$ cat src/rtl/rc4_sbox_ksa_fsm_if.sv
// rc4_sbox_ksa_fsm_if: control and S-memory bus between the RC4 controller, the S-box engine and the RAM.
interface rc4_sbox_ksa_fsm_if #(
  parameter int ADDR_W = 8,
  parameter int DATA_W = 8,
  parameter int KEY_WORDS = 3
);
  logic start;
  logic fill_only;
  logic [KEY_WORDS*DATA_W-1:0] secret_key;
  logic [DATA_W-1:0] q;
  logic [ADDR_W-1:0] address;
  logic [DATA_W-1:0] data;
  logic wren;
  logic busy;
  logic done;
  modport master (
    output start, fill_only, secret_key, q,
    input address, data, wren, busy, done
  );
  modport slave (
    input start, fill_only, secret_key, q,
    output address, data, wren, busy, done
  );
endinterface

$ cat src/rtl/rc4_sbox_ksa_fsm.sv
// rc4_sbox_ksa_fsm: fills the S-memory with the identity permutation, then runs the RC4 key schedule.
module rc4_sbox_ksa_fsm #(
  parameter int ADDR_W = 8,
  parameter int DATA_W = 8,
  parameter int KEY_WORDS = 3
) (
  input logic clk,
  input logic reset,
  rc4_sbox_ksa_fsm_if.slave bus
);
  localparam int K_W = KEY_WORDS > 1 ? $clog2(KEY_WORDS) : 1;
  localparam logic [ADDR_W-1:0] LAST = '1;
  localparam logic [K_W-1:0] K_LAST = K_W'(KEY_WORDS - 1);
  typedef enum logic [3:0] {IDLE, FILL, RD_I, LAT_I, RD_J, LAT_J, WR_I, WR_J, DONE} state_t;
  state_t state;
  logic [ADDR_W-1:0] i, j, j_next;
  logic [K_W-1:0] k;
  logic [KEY_WORDS*DATA_W-1:0] key;
  logic stop_after_fill;
  logic [DATA_W-1:0] si;
  logic [DATA_W-1:0] key_word [KEY_WORDS];
  for (genvar g = 0; g < KEY_WORDS; g++) begin : g_key
    assign key_word[g] = key[(KEY_WORDS-1-g)*DATA_W +: DATA_W];
  end
  assign j_next = j + bus.q[ADDR_W-1:0] + key_word[k][ADDR_W-1:0];
  // Outputs are registered for the state being entered, so the RAM sees them one cycle per state.
  always_ff @(posedge clk or posedge reset) begin
    if (reset) begin
      state <= IDLE;
      i <= '0;
      j <= '0;
      k <= '0;
      key <= '0;
      stop_after_fill <= 1'b0;
      si <= '0;
      bus.address <= '0;
      bus.data <= '0;
      bus.wren <= 1'b0;
      bus.busy <= 1'b0;
      bus.done <= 1'b0;
    end else begin
      case (state)
        IDLE, DONE: if (bus.start) begin
          key <= bus.secret_key;
          stop_after_fill <= bus.fill_only;
          i <= '0;
          j <= '0;
          k <= '0;
          bus.address <= '0;
          bus.data <= '0;
          bus.wren <= 1'b1;
          bus.busy <= 1'b1;
          bus.done <= 1'b0;
          state <= FILL;
        end
        FILL: if (i == LAST) begin
          i <= '0;
          bus.address <= '0;
          bus.wren <= 1'b0;
          bus.busy <= !stop_after_fill;
          bus.done <= stop_after_fill;
          state <= stop_after_fill ? DONE : RD_I;
        end else begin
          i <= i + 1'b1;
          bus.address <= i + 1'b1;
          bus.data <= DATA_W'(i + 1'b1);
        end
        RD_I: state <= LAT_I;
        LAT_I: begin
          si <= bus.q;
          j <= j_next;
          bus.address <= j_next;
          state <= RD_J;
        end
        RD_J: state <= LAT_J;
        LAT_J: begin
          bus.address <= i;
          bus.data <= bus.q;
          bus.wren <= 1'b1;
          state <= WR_I;
        end
        WR_I: begin
          bus.address <= j;
          bus.data <= si;
          state <= WR_J;
        end
        WR_J: begin
          bus.wren <= 1'b0;
          k <= k == K_LAST ? '0 : k + 1'b1;
          if (i == LAST) begin
            bus.busy <= 1'b0;
            bus.done <= 1'b1;
            state <= DONE;
          end else begin
            i <= i + 1'b1;
            bus.address <= i + 1'b1;
            state <= RD_I;
          end
        end
        default: begin
          bus.wren <= 1'b0;
          bus.busy <= 1'b0;
          bus.done <= 1'b0;
          state <= IDLE;
        end
      endcase
    end
  end
endmodule

$ cat src/flat_wrapper.sv
// flat-port wrapper written by rule: the top's interface ports become plain ports
module rc4_sbox_ksa_fsm_flat 
#(
  parameter int ADDR_W = 8,
  parameter int DATA_W = 8,
  parameter int KEY_WORDS = 3
)
  (clk, reset, bus_start, bus_fill_only, bus_secret_key, bus_q, bus_address, bus_data, bus_wren, bus_busy, bus_done);
  rc4_sbox_ksa_fsm_if #(.ADDR_W(ADDR_W), .DATA_W(DATA_W), .KEY_WORDS(KEY_WORDS)) bus_i ();
  input logic clk;
  input logic reset;
  input wire logic [$bits(bus_i.start)-1:0] bus_start;
  input wire logic [$bits(bus_i.fill_only)-1:0] bus_fill_only;
  input wire logic [$bits(bus_i.secret_key)-1:0] bus_secret_key;
  input wire logic [$bits(bus_i.q)-1:0] bus_q;
  output wire logic [$bits(bus_i.address)-1:0] bus_address;
  output wire logic [$bits(bus_i.data)-1:0] bus_data;
  output wire logic [$bits(bus_i.wren)-1:0] bus_wren;
  output wire logic [$bits(bus_i.busy)-1:0] bus_busy;
  output wire logic [$bits(bus_i.done)-1:0] bus_done;
  assign bus_i.start = bus_start;
  assign bus_i.fill_only = bus_fill_only;
  assign bus_i.secret_key = bus_secret_key;
  assign bus_i.q = bus_q;
  assign bus_address = bus_i.address;
  assign bus_data = bus_i.data;
  assign bus_wren = bus_i.wren;
  assign bus_busy = bus_i.busy;
  assign bus_done = bus_i.done;
  rc4_sbox_ksa_fsm #(.ADDR_W(ADDR_W), .DATA_W(DATA_W), .KEY_WORDS(KEY_WORDS)) u_core (.clk(clk), .reset(reset), .bus(bus_i));
endmodule
$ cat config.mk
export PLATFORM = asap7
export DESIGN_NAME = rc4_sbox_ksa_fsm_flat
export DESIGN_NICKNAME = d
export VERILOG_FILES = /design/src/rtl/rc4_sbox_ksa_fsm_if.sv /design/src/rtl/rc4_sbox_ksa_fsm.sv /design/src/flat_wrapper.sv
export SDC_FILE = /design/constraint.sdc
export NUM_CORES = 1
export LEC_CHECK = 0
export ABC_AREA = 1
export BUFFER_PORTS_ARGS = -buffer_cell BUFx2_ASAP7_75t_R
export CAP_MARGIN = 15
export CORE_ASPECT_RATIO = 1.1
export CORE_MARGIN = 1
export CORE_UTILIZATION = 60
export CORNER = TC
export CTS_CLUSTER_SIZE = 30
export DETAILED_ROUTE_END_ITERATION = 10
export PLACE_DENSITY = 0.83
export SYNTH_ARGS = -nofsm -noshare
export SYNTH_HDL_FRONTEND = slang
export SYNTH_SLANG_ARGS = --single-unit
$ cat constraint.sdc
# times in ps, capacitances in fF
create_clock -name clk -period 1225 [get_ports clk]
set_input_delay 0 -clock clk [delete_from_list [all_inputs] [get_ports clk]]
set_output_delay 0 -clock clk [all_outputs]
set_load 5 [all_outputs]
==> flow_summary.ini, run 1 <==
[run_status]
status = complete, no violations

[timing]
rsz0062_at_grt = no
fin_crit_sh_pct = 44.8
fin_tns_setup_ps = 0
maxSlewViolCount = 0
timing.final.crit_period_ps = 549
worst_slack_ps = 676
tightest_slew_ps = 224
fmax_mhz = 1820
hold_viol_final = 0
slew_headroom_pct = 29.8
fin_skew_ps = 4.70
finalSetupViolCount = 0

[detailed_routing]
post_drt_wl_per_cell_um = 1.67
wirelength_mm = 1.31
viasPerCell = 6.37
vias = 4971
ant_nets = 0
drt_drc_violations_left = 0
drtIter0Drc = 155
first_pass_iters = 4

[placed_design]
dpl_cell_area_um2 = 73.3
hpwlAfterDp_um = 929
port_buffers = 54
place_congestion = 0.549
placedCellCount = 665
place_ws_ps = 678

[cells_and_area]
multi_input_area_um2 = 31.6
final-instance-count-excl-fill = 780
regArea_um2 = 28.1
final_area_um2 = 82.3
layout-drive-gt1-share_pct = 32.4
n_antenna_cell = 0
fillers = 523
fin_nets = 739
syn_to_final_growth_pct = 26.5

[clock_tree]
clk_latency_ps = 65
cts-buffers-inserted = 9
cts_buffer_depth = 2
path_clk_slew_ps = 23
cts_tree = built
ctsHtreeMaxLevel = 3
root_buffer = BUFx4
postCtsResizedCells = 0
clock-sinks = 74
cts_hold_buf = 98
cts_setup_buffers = 0

[hold_path]
hold_path_class = in -> reg

[power_and_ir_drop]
power_leakage_nw = 56.4
vdd_drop_max_uv = 2360
swShare_pct = 46.0
power.internal_uw = 242
power.share.clock_pct = 11.1
seqPwrFrac_pct = 27.9
switchingPower_uw = 206
power_density_mw_per_mm2 = 5450
comb_power_share_pct = 61.0

[setup_path]
critPathMaxFanout = 9
worstPathRequired_ps = 1270
start_kind = flop
path_class = reg -> reg
cp-end-kind = flop
arrival_ps = 594

[synthesis]
ys_async_sr_fraction_pct = 100
synth-main-ff-cell = DFFASRHQNx1
yosysWarnings = 1
synth.distinct_cells = 35
synth_area_leaders = DFFASRHQNx1 43%, AO21x1 6.3%, NAND2x1 6.2%
yosys.area.top_type = DFFASRHQNx1
syn_inst = 474
netlist.area_leader.share_pct = 43.1
yosys_register_bits = 74
synthesis.area_um2 = 65.1
synthTopCellsByCount = 84 x INVx1, 74 x DFFASRHQNx1, 47 x AO21x1, 46 x NAND2x1, 31 x AND3x1
ys_seq_area_share_pct = 43.1
synth_most_common_cell = INVx1
syn_area_per_cell_um2 = 0.137

[global_route]
grt-ovfl-total = 0
grt.total_usage_pct = 11.1
grt_pass1_vias = 4713
grt_max_degree = 75
grt_pass1_wl_mm = 2.18

[die]
start_util_pct = 61.0
die_x_um = 11.9
die_area_um2 = 154
num_rows = 40
die_h_um = 12.9
ios = 55
coreArea_um2 = 107

[job]
drv_cap = 0
[logic make-up after synthesis]
family | Yosys count | synth area share (%)
buffers and inverters | 106 | 8.22
DFF | 74 | 43.1
AOI/OAI and AO/OA | 126 | 21.3
adders and majority gates | 8 | 2.51
and+or+nand+nor | 149 | 22.4
xor gates and xnor gates | 10 | 2.46
other | 1 | 0.0672
[worst max-delay path: stages (launching register included)]
cell,delay (ps)
DFFASRHQNx1,73
INVx1,38
NOR2x1,40
INVx1,18
OA211x2,38
FAx1,89
NAND2x1,22
INVx1,22
FAx1,39
INVx1,15
AO21x1,24
AOI21x1,20
INVx1,14
AOI21x1,17
OAI21x1,12
NOR2x1,20
NOR2x1,16
OAI21x1,10
[power groups by stage]
stage	logic [mW]	registers [mW]	clock network, mW
finish	0.273	0.125	0.0498
global route	0.286	0.127	0.0521
CTS	0.272	0.125	0.0501
detailed placement	0.257	0.127	0
global placement	0.253	0.126	0
floorplan	0.234	0.123	0
[path summary, 6_finish.rpt]
check	slack [ps]	end	depth (start not counted)	from
max in group asynchronous	1163	u_core.i[7]	4	reset
worst min register to register	56	u_core.bus.wren	1	u_core.bus.wren
worst min-delay path	3	u_core.si[2]	4	bus_q[2]
min in group asynchronous	12	u_core.key[1]	4	reset
worst max-delay path	676	u_core.bus.address[7]	17	u_core.k[1]
worst max register to register	676	u_core.bus.address[7]	17	u_core.k[1]
[sequential cells by signal (all words and copies together), names as in the netlist]
register                flops
u_core.bus.address          8
u_core.bus.busy             1
u_core.bus.data             8
u_core.bus.done             1
u_core.bus.wren             1
u_core.i                    8
u_core.j                    8
u_core.k                    2
u_core.key                 24
u_core.si                   8
u_core.state                4
u_core.stop_after_fill      1
[placed cells by master, fill, tap and decap left out, drive strengths merged, types with 2 or more instances in the layout]
master / Yosys / routed
BUF: 17 / 167
AOI21: 19 / 19
OA22: 3 / 3
NOR3: 6 / 6
AO21: 47 / 47
OA21: 10 / 10
AO32: 5 / 5
OA211: 2 / 2
XOR2: 10 / 10
AND2: 15 / 15
NAND2: 49 / 49
INV: 89 / 92
NOR2: 32 / 32
AND3: 33 / 33
TIEHI: 1 / 74
OR3: 9 / 9
AO221: 5 / 5
AOI22: 8 / 8
AO22: 2 / 2
OAI21: 21 / 21
FA: 8 / 8
NAND3: 4 / 4
DFFASRHQN: 74 / 74
OAI22: 3 / 3
[stage by stage]
step	power [mW]	utilization, %	hold slack [ps]
global placement	0.379	68.7	24.7
detailed placement	0.384	68.7	25.1
finish	0.448	77.1	2.83
CTS	0.447	77.1	0.774
floorplan	0.357	-	7.90
global route	0.465	77.1	0.132
[final cells by class]
class	count	area share (%)
flip-flops and latches	74	34.1
repair buffers	154	13.7
clock inverters	3	0.283
inverters	89	4.87
well taps	80	2.83
tie cells	74	3.93
multi-input cells	293	38.4
clock buffers	13	1.91
[routing by layer]
layer	track usage, %	up-vias	wire, µm	part of all wire, %
M4	3.09	50	145	11
M5	2.88	2	38	2.9
M2	23.3	2700	403	31
M7	0	-	0	0
M6	0	0	1	0.077
M1	-	1887	-	-
M3	24.8	332	716	55
(Power assumes the default switching activity.)
==> run 2: changes to the inputs <==
--- a/config.mk
+++ b/config.mk
@@ -10,11 +10,11 @@
 export CAP_MARGIN = 15
 export CORE_ASPECT_RATIO = 1.1
 export CORE_MARGIN = 1
-export CORE_UTILIZATION = 60
+export CORE_UTILIZATION = 59
 export CORNER = TC
 export CTS_CLUSTER_SIZE = 30
 export DETAILED_ROUTE_END_ITERATION = 10
-export PLACE_DENSITY = 0.83
+export PLACE_DENSITY = 0.82
 export SYNTH_ARGS = -nofsm -noshare
 export SYNTH_HDL_FRONTEND = slang
 export SYNTH_SLANG_ARGS = --single-unit
==> constraint.sdc (replaced) <==
# times in ps, capacitances in fF
create_clock -name clk -period 530 [get_ports clk]
set_input_delay 0 -clock clk [delete_from_list [all_inputs] [get_ports clk]]
set_output_delay 0 -clock clk [all_outputs]
set_load 5 [all_outputs]
==> flow_summary.ini, run 2 (synthesized netlist as in run 1, its figures left out) <==
[placed_design]
hpwlAfterDp_um = 960
port_buffers = 54
place_congestion = 0.557
placedCellCount = 670

[hold_path]
hold_path_class = in -> async

[cells_and_area]
final_common_cell = BUFx2
top_register = u_core.key
regArea_um2 = 28.1
mostFrequentLayoutCells = 153 x BUFx2, 83 x INVx1, 74 x DFFASRHQNx1, 74 x TIEHIx1, 47 x AO21x1
multi_input_area_um2 = 31.6
fillers = 523
largest_register_ffs = 24
syn_to_final_growth_pct = 27.1
n_antenna_cell = 0
fin_nets = 744
layout-drive-gt1-share_pct = 32.8
final-instance-count-excl-fill = 784

[setup_path]
worstPathRequired_ps = 575
reg2reg_depth = 16
regToRegStartpoint = u_core.k[1]
start_kind = flop
reg2reg_slack_ps = 22
cp-end-kind = flop
path_class = reg -> reg
arrival_ps = 554
critPathMaxFanout = 5
r2r-end = u_core.bus.address[7]

[die]
start_util_pct = 60.7
coreArea_um2 = 107
die_x_um = 12.0
die_area_um2 = 156
ios = 55
die_h_um = 13.0
num_rows = 40

[power_and_ir_drop]
power.share.clock_pct = 11.1
power_density_mw_per_mm2 = 12600
switchingPower_uw = 482
swShare_pct = 46.2
comb_power_share_pct = 61.3
seqPwrFrac_pct = 27.6
vdd_drop_max_uv = 5440
power.internal_uw = 562
power_leakage_nw = 57.3

[timing]
fin_crit_sh_pct = 95.9
maxSlewViolCount = 0
slew_headroom_pct = 48.8
timing.hold.ws_ps = -1.03
rsz0062_at_grt = no
fin_skew_ps = 4.24
fmax_mhz = 1970
hold_viol_final = 3
fin_tns_setup_ps = 0
finalSetupViolCount = 0
tightest_slew_ps = 164
timing.final.crit_period_ps = 508

[clock_tree]
ctsHtreeMaxLevel = 3
cts_buffer_depth = 2
cts_tree = built
path_clk_slew_ps = 23
cts_setup_buffers = 0
cts-buffers-inserted = 9
root_buffer = BUFx4
clock-sinks = 74
clk_latency_ps = 64
postCtsResizedCells = 0

[detailed_routing]
vias = 4990
drt_drc_violations_left = 0
post_drt_wl_per_cell_um = 1.73
viasPerCell = 6.36
wirelength_mm = 1.36
ant_nets = 0
first_pass_iters = 4
drtIter0Drc = 130

[global_route]
grt_max_degree = 40
grt.total_usage_pct = 11.2
grt_pass1_vias = 4798
grt_pass1_wl_mm = 2.25
grt-ovfl-total = 0

[run_status]
status = complete, but fails checks
violations = negative hold slack

[job]
drv_cap = 0
## run 2: repair_timing
action / in CTS / in global routing
hold endpoints to repair: 76 / 0
hold buffers: 99 / 0
endpoints found under the setup margin: 0 / 0
## run 2: critical path, cell delays in order, from the launching register on
cell,delay [ps]
DFFASRHQNx1,72
INVx1,26
OR3x1,31
OA211x2,39
FAx1,89
NAND2x1,21
INVx1,21
FAx1,38
INVx1,15
AO21x1,24
AOI21x1,20
INVx1,15
AOI21x1,18
OAI21x1,13
NOR2x1,20
NOR2x1,16
OAI21x1,10
## run 2: worst max path at each step
stage               cells past startpoint  slack [ps]   startpoint                    end
floorplan                              17          26  u_core.k[1]  u_core.bus.address[7]
global placement                       16          34  u_core.k[1]  u_core.bus.address[7]
detailed placement                     16          23  u_core.k[1]  u_core.bus.address[7]
CTS                                    16          23  u_core.k[1]  u_core.bus.address[7]
global route                           16           2  u_core.k[1]  u_core.bus.address[7]
finish                                 16          22  u_core.k[1]  u_core.bus.address[7]
## run 2: final cells by class
| class | count | share of cell area, % |
|---|---|---|
| sequential | 74 | 33.9 |
| tie | 74 | 3.91 |
| clock buffer | 12 | 1.85 |
| tap | 80 | 2.82 |
| timing repair buffer | 159 | 14.1 |
| clock inverter | 3 | 0.282 |
| multi-input combinational | 293 | 38.3 |
| inverter | 89 | 4.85 |
## run 2: stage by stage
step | utilization [%] | hold slack, ps | cell area (µm²) | worst slack, ps | power (mW)
after detailed placement | 68.7 | 24.7 | 73.7 | 23.2 | 0.891
after global routing | 77.1 | 0.346 | 82.7 | 2.18 | 1.08
after global placement | 68.7 | 24.6 | 73.7 | 34.2 | 0.880
after floorplan | - | 7.90 | 68.3 | 26.2 | 0.825
final | 77.1 | -1.03 | 82.7 | 21.5 | 1.04
after CTS | 77.1 | 0.459 | 82.7 | 23.2 | 1.04
## run 2: power groups by stage
stage	clock [mW]	sequential [mW]	combinational, mW
2_1_floorplan	0	0.284	0.541
3_3_place_gp	0	0.291	0.589
3_5_place_dp	0	0.293	0.598
4_1_cts	0.115	0.288	0.635
5_1_grt	0.120	0.293	0.667
6_report	0.115	0.288	0.640
## run 2: routing by layer
layer	up-vias	GRT usage [%]	wire, µm
M1	1896	-	-
M2	2697	22.9	440
M3	346	25.5	746
M4	49	2.21	128
M5	2	3.65	44
M6	0	0	0
M7	-	0	0
==> run 3: changes to the inputs <==
--- a/config.mk
+++ b/config.mk
@@ -9,7 +9,7 @@
 export BUFFER_PORTS_ARGS = -buffer_cell BUFx2_ASAP7_75t_R
 export CAP_MARGIN = 15
 export CORE_ASPECT_RATIO = 1.1
-export CORE_MARGIN = 1
+export CORE_MARGIN = 1.2
 export CORE_UTILIZATION = 59
 export CORNER = TC
 export CTS_CLUSTER_SIZE = 30
==> flow_summary.ini, run 3 (synthesized netlist as in run 1, its figures left out) <==
[power_and_ir_drop]
power.internal_uw = 566
power.share.clock_pct = 11.0
vdd_drop_max_uv = 5910
power_density_mw_per_mm2 = 12600
swShare_pct = 45.8
switchingPower_uw = 477
comb_power_share_pct = 61.3
power_leakage_nw = 57.3
seqPwrFrac_pct = 27.7

[timing]
finalSetupViolCount = 0
timing.hold.ws_ps = -0.327
fin_crit_sh_pct = 93.5
hold_viol_final = 1
rsz0062_at_grt = no
fmax_mhz = 2020
fin_tns_setup_ps = 0
fin_skew_ps = 4.43
timing.final.crit_period_ps = 495
tightest_slew_ps = 182
slew_headroom_pct = 43.1
maxSlewViolCount = 0

[global_route]
grt_max_degree = 39
grt-ovfl-total = 0
grt.total_usage_pct = 10.5
grt_pass1_vias = 4777
grt_pass1_wl_mm = 2.27

[placed_design]
placedCellCount = 669
hpwlAfterDp_um = 948
place_congestion = 0.575
port_buffers = 54

[setup_path]
critPathMaxFanout = 5
cp-end-kind = flop
max_stage_delay_ps = 75
worstPathRequired_ps = 574
cpLargestDelayFamily = compound AO/OA/AOI/OAI gates
path_class = reg -> reg
path_buf_inv = 4
crit_top_cell = INVx1
arrival_ps = 539
crit_chain = INVx1 -> OR3x1 -> OA211x2 -> FAx1 -> NAND2x1 -> INVx1 -> FAx1 -> INVx1 -> AO21x1 -> AOI21x1 -> INVx1 -> AOI21x1 -> OAI21x1 -> NOR2x1 -> NOR2x1 -> OAI21x1
slowest_stage = FAx1
start_kind = flop

[clock_tree]
cts-buffers-inserted = 9
cts_buffer_depth = 2
clock-sinks = 74
root_buffer = BUFx4
clk_latency_ps = 64
cts_tree = built
ctsHtreeMaxLevel = 3
path_clk_slew_ps = 22

[die]
die_h_um = 13.4
die_x_um = 12.4
ios = 55
die_area_um2 = 167
coreArea_um2 = 107
start_util_pct = 60.7
num_rows = 40

[cells_and_area]
syn_to_final_growth_pct = 27.3
layout-drive-gt1-share_pct = 33.0
largest_register_ffs = 24
final_common_cell = BUFx2
n_antenna_cell = 0
mostFrequentLayoutCells = 156 x BUFx2, 83 x INVx1, 74 x DFFASRHQNx1, 74 x TIEHIx1, 47 x AO21x1
final-instance-count-excl-fill = 786
top_register = u_core.key
fin_nets = 745

[detailed_routing]
first_pass_iters = 4
drt_drc_violations_left = 0
wirelength_mm = 1.37
post_drt_wl_per_cell_um = 1.75
viasPerCell = 6.41
ant_nets = 0
drtIter0Drc = 98
vias = 5035

[job]
drv_cap = 0

[run_status]
violations = negative hold slack
status = complete, but fails checks

[hold_path]
hold_path_class = in -> async
==> run 3: changes by cell type in the layout (fill, tap and decap cells not counted), sizes merged <==
cell | previous run | this run
BUF | 171 | 175
INV | 92 | 90
==> run 3: worst register-to-register path, delay by kind of cell (launching register included) <==
kind | cells | stage delay, ps
adders and majority gates | 2 | 113
buffers and inverters | 4 | 77
DFF | 1 | 72
and+or+nand+nor | 4 | 92
AOI/OAI and AO/OA | 6 | 124
==> run 3: metrics by stage <==
step	hold WS, ps	power [mW]	worst slack, ps	instance area, µm²	utilization [%]
detailed placement	24.9	0.890	17.5	73.6	68.6
global route	1.48	1.08	11.2	82.9	77.2
finish	-0.327	1.04	34.7	82.9	77.2
floorplan	7.90	0.825	26.2	68.3	-
global placement	24.6	0.879	33.8	73.6	68.6
CTS	0.764	1.04	18.0	82.7	77.1
==> run 3: path summary, 6_finish.rpt <==
| path | slack, ps | end | from | depth (start not counted) |
|---|---|---|---|---|
| worst max-delay path | 35 | u_core.bus.address[7] | u_core.k[1] | 16 |
| worst max register to register | 35 | u_core.bus.address[7] | u_core.k[1] | 16 |
| max in group asynchronous | 407 | u_core.j[4] | reset | 5 |
| worst min register to register | 56 | u_core.bus.wren | u_core.bus.wren | 1 |
| worst min-delay path | -0.3 | u_core.key[0] | reset | 4 |
| min in group clk | 2 | u_core.si[2] | bus_q[2] | 4 |
==> run 3: what timing repair did <==
item	in CTS	in global routing
setup buffers	0	1
hold buffers	99	1
endpoints found under the setup margin	0	1
resized for setup	0	0
endpoints found under the hold margin	78	1
==> run 3: power by group through the flow <==
stage                     registers (mW)  logic (mW)  clock network, mW
after global routing               0.292       0.671              0.121
after CTS                          0.288       0.634              0.115
after detailed placement           0.292       0.598                  0
after floorplan                    0.284       0.541                  0
after global placement             0.291       0.588                  0
final                              0.289       0.640              0.115
==> run 3: area by class of cell <==
class | count | area, µm²
tap | 80 | 2.33
multi-input combinational | 293 | 31.6
timing repair buffer | 160 | 11.8
inverter | 89 | 4.01
fill | 487 | 24.5
clock buffer | 15 | 1.76
clock inverter | 1 | 0.0729
sequential | 74 | 28.1
tie | 74 | 3.24
==> run 3: layer usage <==
metal,track usage [%],wire length [µm],up-vias
M6,0,0,0
M7,0,0,-
M3,22.7,739,381
M2,22.3,419,2710
M1,-,-,1900
M5,3.19,49,0
M4,3.06,165,44
